## config.mk

```make
export PLATFORM = ihp-sg13g2
export DESIGN_NAME = seg7_scan_driver
export DESIGN_NICKNAME = d
export VERILOG_FILES = /design/src/rtl/seg7_scan_driver.sv
export SDC_FILE = /design/constraint.sdc
export NUM_CORES = 1
export LEC_CHECK = 0
export BUFFER_PORTS_ARGS = -buffer_cell sg13g2_buf_4
export CORE_ASPECT_RATIO = 0.5
export CORE_MARGIN = 35
export CORE_UTILIZATION = 57
export CTS_CLUSTER_DIAMETER = 50
export DETAILED_ROUTE_END_ITERATION = 8
export PLACE_DENSITY = 0.81
export SLEW_MARGIN = 20
export SYNTH_ARGS = -nofsm -noshare
export SYNTH_HDL_FRONTEND = slang
export SYNTH_SLANG_ARGS = --single-unit
```

## constraint.sdc

```tcl
create_clock -name clk_m -period 1.8 [get_ports clk_m]
set_clock_uncertainty 0.05 [all_clocks]
set_input_delay 0.09 -clock clk_m [delete_from_list [all_inputs] [get_ports clk_m]]
set_output_delay 0.09 -clock clk_m [all_outputs]
set_load 0.01 [all_outputs]
```

## src/rtl/seg7_scan_driver.sv

```systemverilog
// Multiplexed N-digit common-anode seven-segment scanner with refresh prescaler,
// per-frame input snapshot, hex/decimal decode, decimal points, blink and leading-zero blanking.
module seg7_scan_driver #(
  parameter int unsigned NUM_DIGITS   = 4,
  parameter int unsigned REFRESH_DIV  = 4,
  parameter int unsigned BLINK_FRAMES = 64,
  parameter bit          ACTIVE_LOW   = 1'b1
) (
  input  logic                      clk_m,
  input  logic                      rst_n,
  input  logic [4*NUM_DIGITS-1:0]   digits,
  input  logic [NUM_DIGITS-1:0]     dp_en,
  input  logic [NUM_DIGITS-1:0]     blink_en,
  input  logic                      blank_lz,
  input  logic                      hex_mode,
  output logic [NUM_DIGITS-1:0]     an,
  output logic [7:0]                seg,
  output logic                      frame_start
);

  localparam int unsigned IDX_W = (NUM_DIGITS > 1) ? $clog2(NUM_DIGITS) : 1;
  localparam int unsigned DIV_W = (REFRESH_DIV > 1) ? $clog2(REFRESH_DIV) : 1;
  localparam int unsigned BLK_W = $clog2(BLINK_FRAMES + 1);

  localparam logic [IDX_W-1:0] IDX_LAST = IDX_W'(NUM_DIGITS - 1);
  localparam logic [DIV_W-1:0] DIV_LAST = DIV_W'(REFRESH_DIV - 1);
  localparam logic [BLK_W-1:0] BLK_LAST = BLK_W'(BLINK_FRAMES - 1);

  localparam logic [NUM_DIGITS-1:0] AN_OFF  = ACTIVE_LOW ? {NUM_DIGITS{1'b1}} : {NUM_DIGITS{1'b0}};
  localparam logic [7:0]            SEG_OFF = ACTIVE_LOW ? 8'hFF : 8'h00;

  // Active-low a..g pattern for one nibble; 10..15 become a dash outside hex mode.
  function automatic logic [6:0] decode(input logic [3:0] nib, input logic hex);
    logic [7:0] pat;
    case (nib)
      4'h0:    pat = 8'hC0;
      4'h1:    pat = 8'hF9;
      4'h2:    pat = 8'hA4;
      4'h3:    pat = 8'hB0;
      4'h4:    pat = 8'h99;
      4'h5:    pat = 8'h92;
      4'h6:    pat = 8'h82;
      4'h7:    pat = 8'hF8;
      4'h8:    pat = 8'h80;
      4'h9:    pat = 8'h90;
      4'hA:    pat = hex ? 8'h88 : 8'hBF;
      4'hB:    pat = hex ? 8'h83 : 8'hBF;
      4'hC:    pat = hex ? 8'hC6 : 8'hBF;
      4'hD:    pat = hex ? 8'hA1 : 8'hBF;
      4'hE:    pat = hex ? 8'h86 : 8'hBF;
      default: pat = hex ? 8'h8E : 8'hBF;
    endcase
    return pat[6:0];
  endfunction

  logic [DIV_W-1:0]        div_cnt;
  logic [IDX_W-1:0]        idx;
  logic [BLK_W-1:0]        blink_cnt;
  logic                    blink_phase;

  logic [4*NUM_DIGITS-1:0] sh_digits;
  logic [NUM_DIGITS-1:0]   sh_dp;
  logic [NUM_DIGITS-1:0]   sh_blink;
  logic                    sh_lz;
  logic                    sh_hex;
  logic                    sh_phase;

  logic                    tick;
  logic                    fstart;
  logic [IDX_W-1:0]        idx_nxt;
  logic [4*NUM_DIGITS-1:0] src_digits;
  logic [NUM_DIGITS-1:0]   src_dp;
  logic [NUM_DIGITS-1:0]   src_blink;
  logic                    src_lz;
  logic                    src_hex;
  logic                    src_phase;
  logic [3:0]              nib;
  logic                    upper_zero;
  logic                    lz_blank;
  logic                    blink_blank;
  logic [NUM_DIGITS-1:0]   an_nxt;
  logic [7:0]              seg_nxt;

  // Scan sequencing and slot rendering; a frame start renders straight from the live inputs.
  always_comb begin
    tick    = (div_cnt == DIV_LAST);
    idx_nxt = (idx == '0) ? IDX_LAST : idx - IDX_W'(1);
    fstart  = tick && (idx_nxt == IDX_LAST);

    src_digits = fstart ? digits   : sh_digits;
    src_dp     = fstart ? dp_en    : sh_dp;
    src_blink  = fstart ? blink_en : sh_blink;
    src_lz     = fstart ? blank_lz : sh_lz;
    src_hex    = fstart ? hex_mode : sh_hex;
    src_phase  = fstart ? blink_phase : sh_phase;

    nib = src_digits[4*int'(idx_nxt) +: 4];

    upper_zero = 1'b1;
    for (int j = 0; j < int'(NUM_DIGITS); j++) begin
      if ((j >= int'(idx_nxt)) && (src_digits[4*j +: 4] != 4'h0)) upper_zero = 1'b0;
    end
    lz_blank    = src_lz && upper_zero && (idx_nxt != '0);
    blink_blank = src_blink[idx_nxt] && src_phase;

    an_nxt          = '1;
    an_nxt[idx_nxt] = 1'b0;
    seg_nxt         = {~src_dp[idx_nxt], decode(nib, src_hex)};
    if (lz_blank) seg_nxt[6:0] = 7'h7F;
    if (blink_blank) begin
      an_nxt  = '1;
      seg_nxt = 8'hFF;
    end
  end

  // Prescaler, scan index and blink phase counter.
  always_ff @(posedge clk_m or negedge rst_n) begin
    if (!rst_n) begin
      div_cnt     <= '0;
      idx         <= '0;
      blink_cnt   <= '0;
      blink_phase <= 1'b0;
    end else begin
      div_cnt <= tick ? '0 : div_cnt + DIV_W'(1);
      if (tick) idx <= idx_nxt;
      if (fstart) begin
        if (blink_cnt == BLK_LAST) begin
          blink_cnt   <= '0;
          blink_phase <= ~blink_phase;
        end else begin
          blink_cnt <= blink_cnt + BLK_W'(1);
        end
      end
    end
  end

  // Frame snapshot; the phase is captured before its update so a frame blinks as one unit.
  always_ff @(posedge clk_m or negedge rst_n) begin
    if (!rst_n) begin
      sh_digits <= '0;
      sh_dp     <= '0;
      sh_blink  <= '0;
      sh_lz     <= 1'b0;
      sh_hex    <= 1'b0;
      sh_phase  <= 1'b0;
    end else if (fstart) begin
      sh_digits <= digits;
      sh_dp     <= dp_en;
      sh_blink  <= blink_en;
      sh_lz     <= blank_lz;
      sh_hex    <= hex_mode;
      sh_phase  <= blink_phase;
    end
  end

  // Pin registers, updated only on ticks; polarity applied here.
  always_ff @(posedge clk_m or negedge rst_n) begin
    if (!rst_n) begin
      an          <= AN_OFF;
      seg         <= SEG_OFF;
      frame_start <= 1'b0;
    end else begin
      frame_start <= fstart;
      if (tick) begin
        an  <= ACTIVE_LOW ? an_nxt  : ~an_nxt;
        seg <= ACTIVE_LOW ? seg_nxt : ~seg_nxt;
      end
    end
  end

endmodule

```

==> impl_metrics.tcl, run 1 <==
set metrics [dict create \
    start_kind "register" \
    grt_antenna_before_repair 0 \
    ys_seq_elements 52 \
    drc 0 \
    crit_path_end_kind "register" \
    gp_congestion 0.484 \
    final_antenna_net_count 0 \
    die_height_microns 136 \
    slew_viol_final 0 \
    power_density_nw_per_um2 360 \
    drt_iter0_drc 135 \
    final_cells 372 \
    clk_latency_ns 0.23 \
    outcome "complete, no violations" \
    max_slew_margin_pct 86.5 \
    grt_pass1_vias 2326 \
    critPathBufInv 2 \
    port-buffer-count 40 \
    clockBufferDepth 2 \
    ys_seq_area_share_pct 51.0 \
    routed_wl_mm 10.1 \
    utilization_pct 77.2 \
    synth.distinct_cells 33 \
    crit_family "simple AND/OR/NAND/NOR gates" \
    max_stage_delay_ns 0.26 \
    finalPower_mw 2.22 \
    reg2reg_depth 9 \
    syn_to_final_growth_pct 23.5 \
    drive_above_1_share_pct 16.7 \
    grt_overflow_total 0 \
    vias 2296 \
    worstHoldStart "dp_en[3]" \
    period_share_pct 94.0 \
    rows 16 \
    grt_use_metal3_pct 7.69 \
    syn-num-nets 304 \
    final_common_cell "dfrbpq_1" \
    grt_util_metal2_pct 11.8 \
    n_antenna_cell 0 \
    grtUsageTotal_pct 4.76 \
    syn_avg_cell_area_sq_um 18.1 \
    cts_hold_buf 16 \
    htree_levels 3 \
    synthCells 276 \
    die_w_microns 202 \
    holdPathEnd "sh_dp[3]$_DFF_PN0_" \
    critPathKind "register to register" \
    r2r-start "div_cnt[0]$_DFF_PN0_" \
    min_path_cells 2 \
    cts_tree "done" \
    cp.arrival_ns 1.74 \
    dp_hpwl_mm 7.89 \
    clockRootBuffer "buf_4" \
    cts_setup_buffers 0 \
    cts_resized 0 \
    dp_cells 335 \
    fin_area_sq_um 6170 \
    synth_area_sq_um 4990 \
    dpl_cell_area_sq_um 5620 \
    cts_inserted_buffers 9 \
    vias_per_cell 6.17 \
    dieArea_sq_um 27600 \
    tns_ns 0 \
    p_leak_nw 166 \
    critPathRequiredTime_ns 1.85 \
    wl_per_cell_microns 27.0 \
    synth_warnings 1 \
    cp_cell_sequence "and2_1 > buf_1 > buf_1 > nand3_1 > nand4_1 > o21ai_1 > a21oi_2 > nand2_1 > o21ai_1" \
    min_path_type "input pin to register" \
    fin_ws_ns 0.109 \
    setup_viol 0 \
    maxCapViolations 0 \
    grt_start_max_net_pins 9 \
    clk_pin_slew_ns 0.06 \
    r2r_slack_ns 0.11 \
    clock.fmax_mhz 591 \
    post-route-min-period_ns 1.69 \
    start_util_pct 62.5 \
    busiest_layer "Metal2" \
    grt_pass1_wl_mm 15.2 \
    num-nets-final 398 \
    r2r_end "seg[3]$_DFFE_PN1P_" \
    worst_slew_pin_slew_ns 0.337 \
    metal4_usage_pct 0.0324 \
    peakVddDrop_mv 4.74 \
    hold_viol_final 0 \
    ios 41 \
    core_area_sq_um 7980 \
    cp_slowest_cell "dfrbpq_1" \
    crit_fanout 8 \
    final_cell_mix "dfrbpq_1, buf_4, buf_1" \
    clock-sinks 52 \
    drv_fanout 0 \
    ys.flop_type "dfrbpq_1" \
    taps 0 \
    worst_hold_slack_ns 0.0175 \
    dpl_worst_slack_ns 0.154 \
    drtPass1Iterations 4 \
]
-- layer usage --
metal | up-vias | wire, microns
Metal5 | - | 0
Metal3 | 93 | 4200
Metal1 | 1199 | -
Metal4 | 0 | 426
Metal2 | 1004 | 5430
-- where the power goes --
| group | switching, mW | internal (mW) |
|---|---|---|
| Combinational | 0.0834 | 0.114 |
| Clock | 0.252 | 0.191 |
| Sequential | 0.0173 | 1.56 |
| Total | 0.352 | 1.87 |
-- logic make-up after synthesis --
kind of cell | synth area share [%]
and+or+nand+nor | 15.1
xor gates and xnor gates | 2.91
muxes | 10.3
AOI/OAI and AO/OA | 13.6
buffers and inverters | 7.09
DFF | 51.0
-- synthesized netlist by cell type, types with 3 or more instances --
cell type	n	area, sq um
nor2_1	6	43.5
buf_8	5	118
buf_2	5	45.4
nand2b_1	6	54.4
and2_1	7	63.5
nand2_1	28	203
o21ai_1	29	263
and3_1	4	50.8
dfrbpq_1	52	2550
a22oi_1	9	97.6
a221oi_1	6	87.1
xor2_1	3	43.5
inv_1	23	125
nand2_2	3	32.7
mux4_1	4	152
a21oi_1	15	136
buf_1	6	43.5
nor3_1	3	27.2
nand3_1	11	99.8
mux2_1	20	363
xnor2_1	7	102
a21o_1	5	63.5
-- area by class of cell --
type	count	area, sq um
Clock buffer	9	131
Clock inverter	4	21.8
Multi-Input combinational cell	183	2090
Timing Repair Buffer	99	1230
Fill cell	311	1820
Inverter	25	147
Sequential cell	52	2550
-- worst max path at each step --
stage / startpoint / end / slack [ns] / cells past startpoint
floorplan: div_cnt[1]$_DFF_PN0_ / seg[0]$_DFFE_PN1P_ / 0.43 / 9
global placement: div_cnt[0]$_DFF_PN0_ / seg[1]$_DFFE_PN1P_ / 0.26 / 9
detailed placement: idx[1]$_DFFE_PN0P_ / seg[1]$_DFFE_PN1P_ / 0.15 / 9
CTS: idx[1]$_DFFE_PN0P_ / seg[1]$_DFFE_PN1P_ / 0.14 / 9
global route: div_cnt[0]$_DFF_PN0_ / seg[3]$_DFFE_PN1P_ / -0.03 / 9
finish: div_cnt[0]$_DFF_PN0_ / seg[3]$_DFFE_PN1P_ / 0.11 / 9
-- registers in the layout, indices dropped and copies added (netlist names) --
name,cells
sh_blink,4
sh_lz,1
sh_dp,4
sh_hex,1
an,4
blink_phase,1
sh_phase,1
blink_cnt,7
div_cnt,2
frame_start,1
idx,2
sh_digits,16
seg,8
(Power assumes the default switching activity.)
==> run 2, diff against run 1 <==
CORE_MARGIN = 22   (was 35)
SETUP_SLACK_MARGIN = 0.2   (was unset)
==> impl_metrics.tcl, run 2 (synthesis results as in run 1) <==
set metrics [dict create \
    critPathRequiredTime_ns 1.86 \
    power_switching_mw 0.356 \
    grt_antenna_before_repair 0 \
    vias_per_cell 6.35 \
    num-nets-final 413 \
    post-route-min-period_ns 1.54 \
    final_cell_mix "dfrbpq_1, buf_4, buf_1" \
    syn_to_final_growth_pct 26.4 \
    period_share_pct 85.5 \
    vias 2457 \
    cts_tree "done" \
    min_path_cells 4 \
    port-buffer-count 40 \
    dp_hpwl_mm 7.12 \
    ios 41 \
    power_density_nw_per_um2 354 \
    cts_inserted_buffers 9 \
    crit_family "compound AO/OA/AOI/OAI gates" \
    wl_per_cell_microns 25.7 \
    tns_ns 0 \
    clock_power_share_pct 19.8 \
    htree_levels 3 \
    internal-power_mw 1.88 \
    rows 17 \
    max_slew_margin_pct 89.5 \
    routed_wl_mm 9.96 \
    crit_path_end_kind "register" \
    path_common_cell "o21ai_1" \
    top_regs "sh_digits: 16 flops, seg: 8 flops, blink_cnt: 7 flops" \
    n_antenna_cell 0 \
    min_path_type "input pin to register" \
    hold_viol_final 0 \
    dieArea_sq_um 19400 \
    pwr-share-seq_pct 70.9 \
    cp_num_cells 9 \
    worst_hold_slack_ns 0.0438 \
    drt_iter0_drc 297 \
    setup_viol 0 \
    wl_metal3_mm 4.00 \
    r2r_slack_ns 0.26 \
    largest_register_ffs 16 \
    cp.arrival_ns 1.60 \
    start_util_pct 58.8 \
    fin_area_sq_um 6310 \
    final_antenna_net_count 0 \
    grt_start_max_net_pins 9 \
    final.fill_count 338 \
    worst_slew_pin_slew_ns 0.262 \
    top_layer "Metal5" \
    crit_fanout 7 \
    final_common_cell "dfrbpq_1" \
    critPathKind "register to register" \
    max_stage_delay_ns 0.21 \
    die_w_microns 176 \
    drtPass1Iterations 4 \
    reg2reg_depth 9 \
    clk_latency_ns 0.24 \
    wirelength_metal2_mm 5.39 \
    p_leak_nw 188 \
    die_height_microns 110 \
    drive_above_1_share_pct 19.4 \
    critPathBufInv 2 \
    grt_pass1_wl_mm 16.1 \
    core_area_sq_um 8480 \
    outcome "complete, no violations" \
    dr_wl_metal4_microns 553 \
    slew_viol_final 0 \
    clk_pin_slew_ns 0.05 \
    peakVddDrop_mv 8.74 \
    swShare_pct 16.0 \
    clockBufferDepth 2 \
    taps 0 \
    cp_cell_sequence "buf_2 > mux2_1 > a22oi_1 > o21ai_1 > buf_1 > nor2_1 > nand2b_1 > a221oi_1 > o21ai_1" \
    drc 0 \
    regMostFlops "sh_digits" \
    rsz0062_at_grt "yes" \
    clock.fmax_mhz 650 \
    clockRootBuffer "buf_4" \
    pwr-share-comb_pct 9.3 \
    grt_overflow_total 0 \
    gp_congestion 0.485 \
    clock-sinks 52 \
    drv_fanout 0 \
    start_kind "register" \
    cp_slowest_cell "dfrbpq_1" \
    dpl_cell_area_sq_um 5590 \
    grt_pass1_vias 2458 \
    maxCapViolations 0 \
    grtUsageTotal_pct 7.20 \
]
==> run 2: cell types whose count changed in the layout (fill, tap and decap cells not counted), moves of 2 or more <==
cell / delta
buf_1: +5
buf_2: +9
dfrbpq_2: +2
dfrbpq_1: -2
==> run 2: what timing repair did <==
item,4_1_cts,5_1_grt
endpoints found under the setup margin,6,8
setup buffers,6,12
hold buffers,24,1
hold endpoints to repair,25,1
pin swaps,1,3
gates resized for setup,4,6
==> run 2: routing by layer <==
metal,up-vias,GRT usage [%]
Metal1,1226,-
Metal2,1101,19.9
Metal3,126,10.1
Metal4,4,0.0938
Metal5,-,0
==> run 2: path summary, 6_finish.rpt <==
path,start,end
worst max-delay path,idx[1]$_DFFE_PN0P_,seg[1]$_DFFE_PN1P_
worst min-delay path,digits[12],sh_digits[12]$_DFF_PN0_
worst max register to register,idx[1]$_DFFE_PN0P_,seg[1]$_DFFE_PN1P_
worst min register to register,blink_cnt[3]$_DFFE_PN0P_,blink_cnt[3]$_DFFE_PN0P_
max in group asynchronous,rst_n,an[0]$_DFFE_PN1P_
min in group asynchronous,rst_n,sh_digits[7]$_DFF_PN0_
==> run 2: tightest hold or removal path: stages <==
cell	delay [ns]
buf_4	0.06
and3_1	0.07
a21oi_1	0.05
inv_1	0.03
==> run 2: final cells by class <==
cell class / count / area (sq um) / share of cell area, %
clock buffers: 9 / 131 / 2.07
clock inverters: 4 / 21.8 / 0.345
inverters: 25 / 147 / 2.33
multi-input cells: 183 / 2100 / 33.2
flip-flops and latches: 52 / 2550 / 40.4
repair buffers: 114 / 1360 / 21.6
==> run 2: power groups by stage <==
stage	combinational [mW]	sequential [mW]	clock, mW
after detailed placement	0.161	1.60	0
after global routing	0.226	1.58	0.490
after floorplan	0.0760	1.59	0
after global placement	0.156	1.60	0
after CTS	0.197	1.58	0.448
final	0.208	1.58	0.442
==> run 2: through the flow <==
| step | worst slack, ns | instances | util [%] | power (mW) |
|---|---|---|---|---|
| floorplan | 0.430 | 276 | - | 1.67 |
| global placement | 0.214 | 331 | 65.9 | 1.76 |
| detailed placement | 0.136 | 331 | 65.9 | 1.76 |
| CTS | 0.212 | 374 | 72.9 | 2.23 |
| global route | 0.170 | 387 | 74.4 | 2.30 |
| finish | 0.261 | 387 | 74.4 | 2.23 |
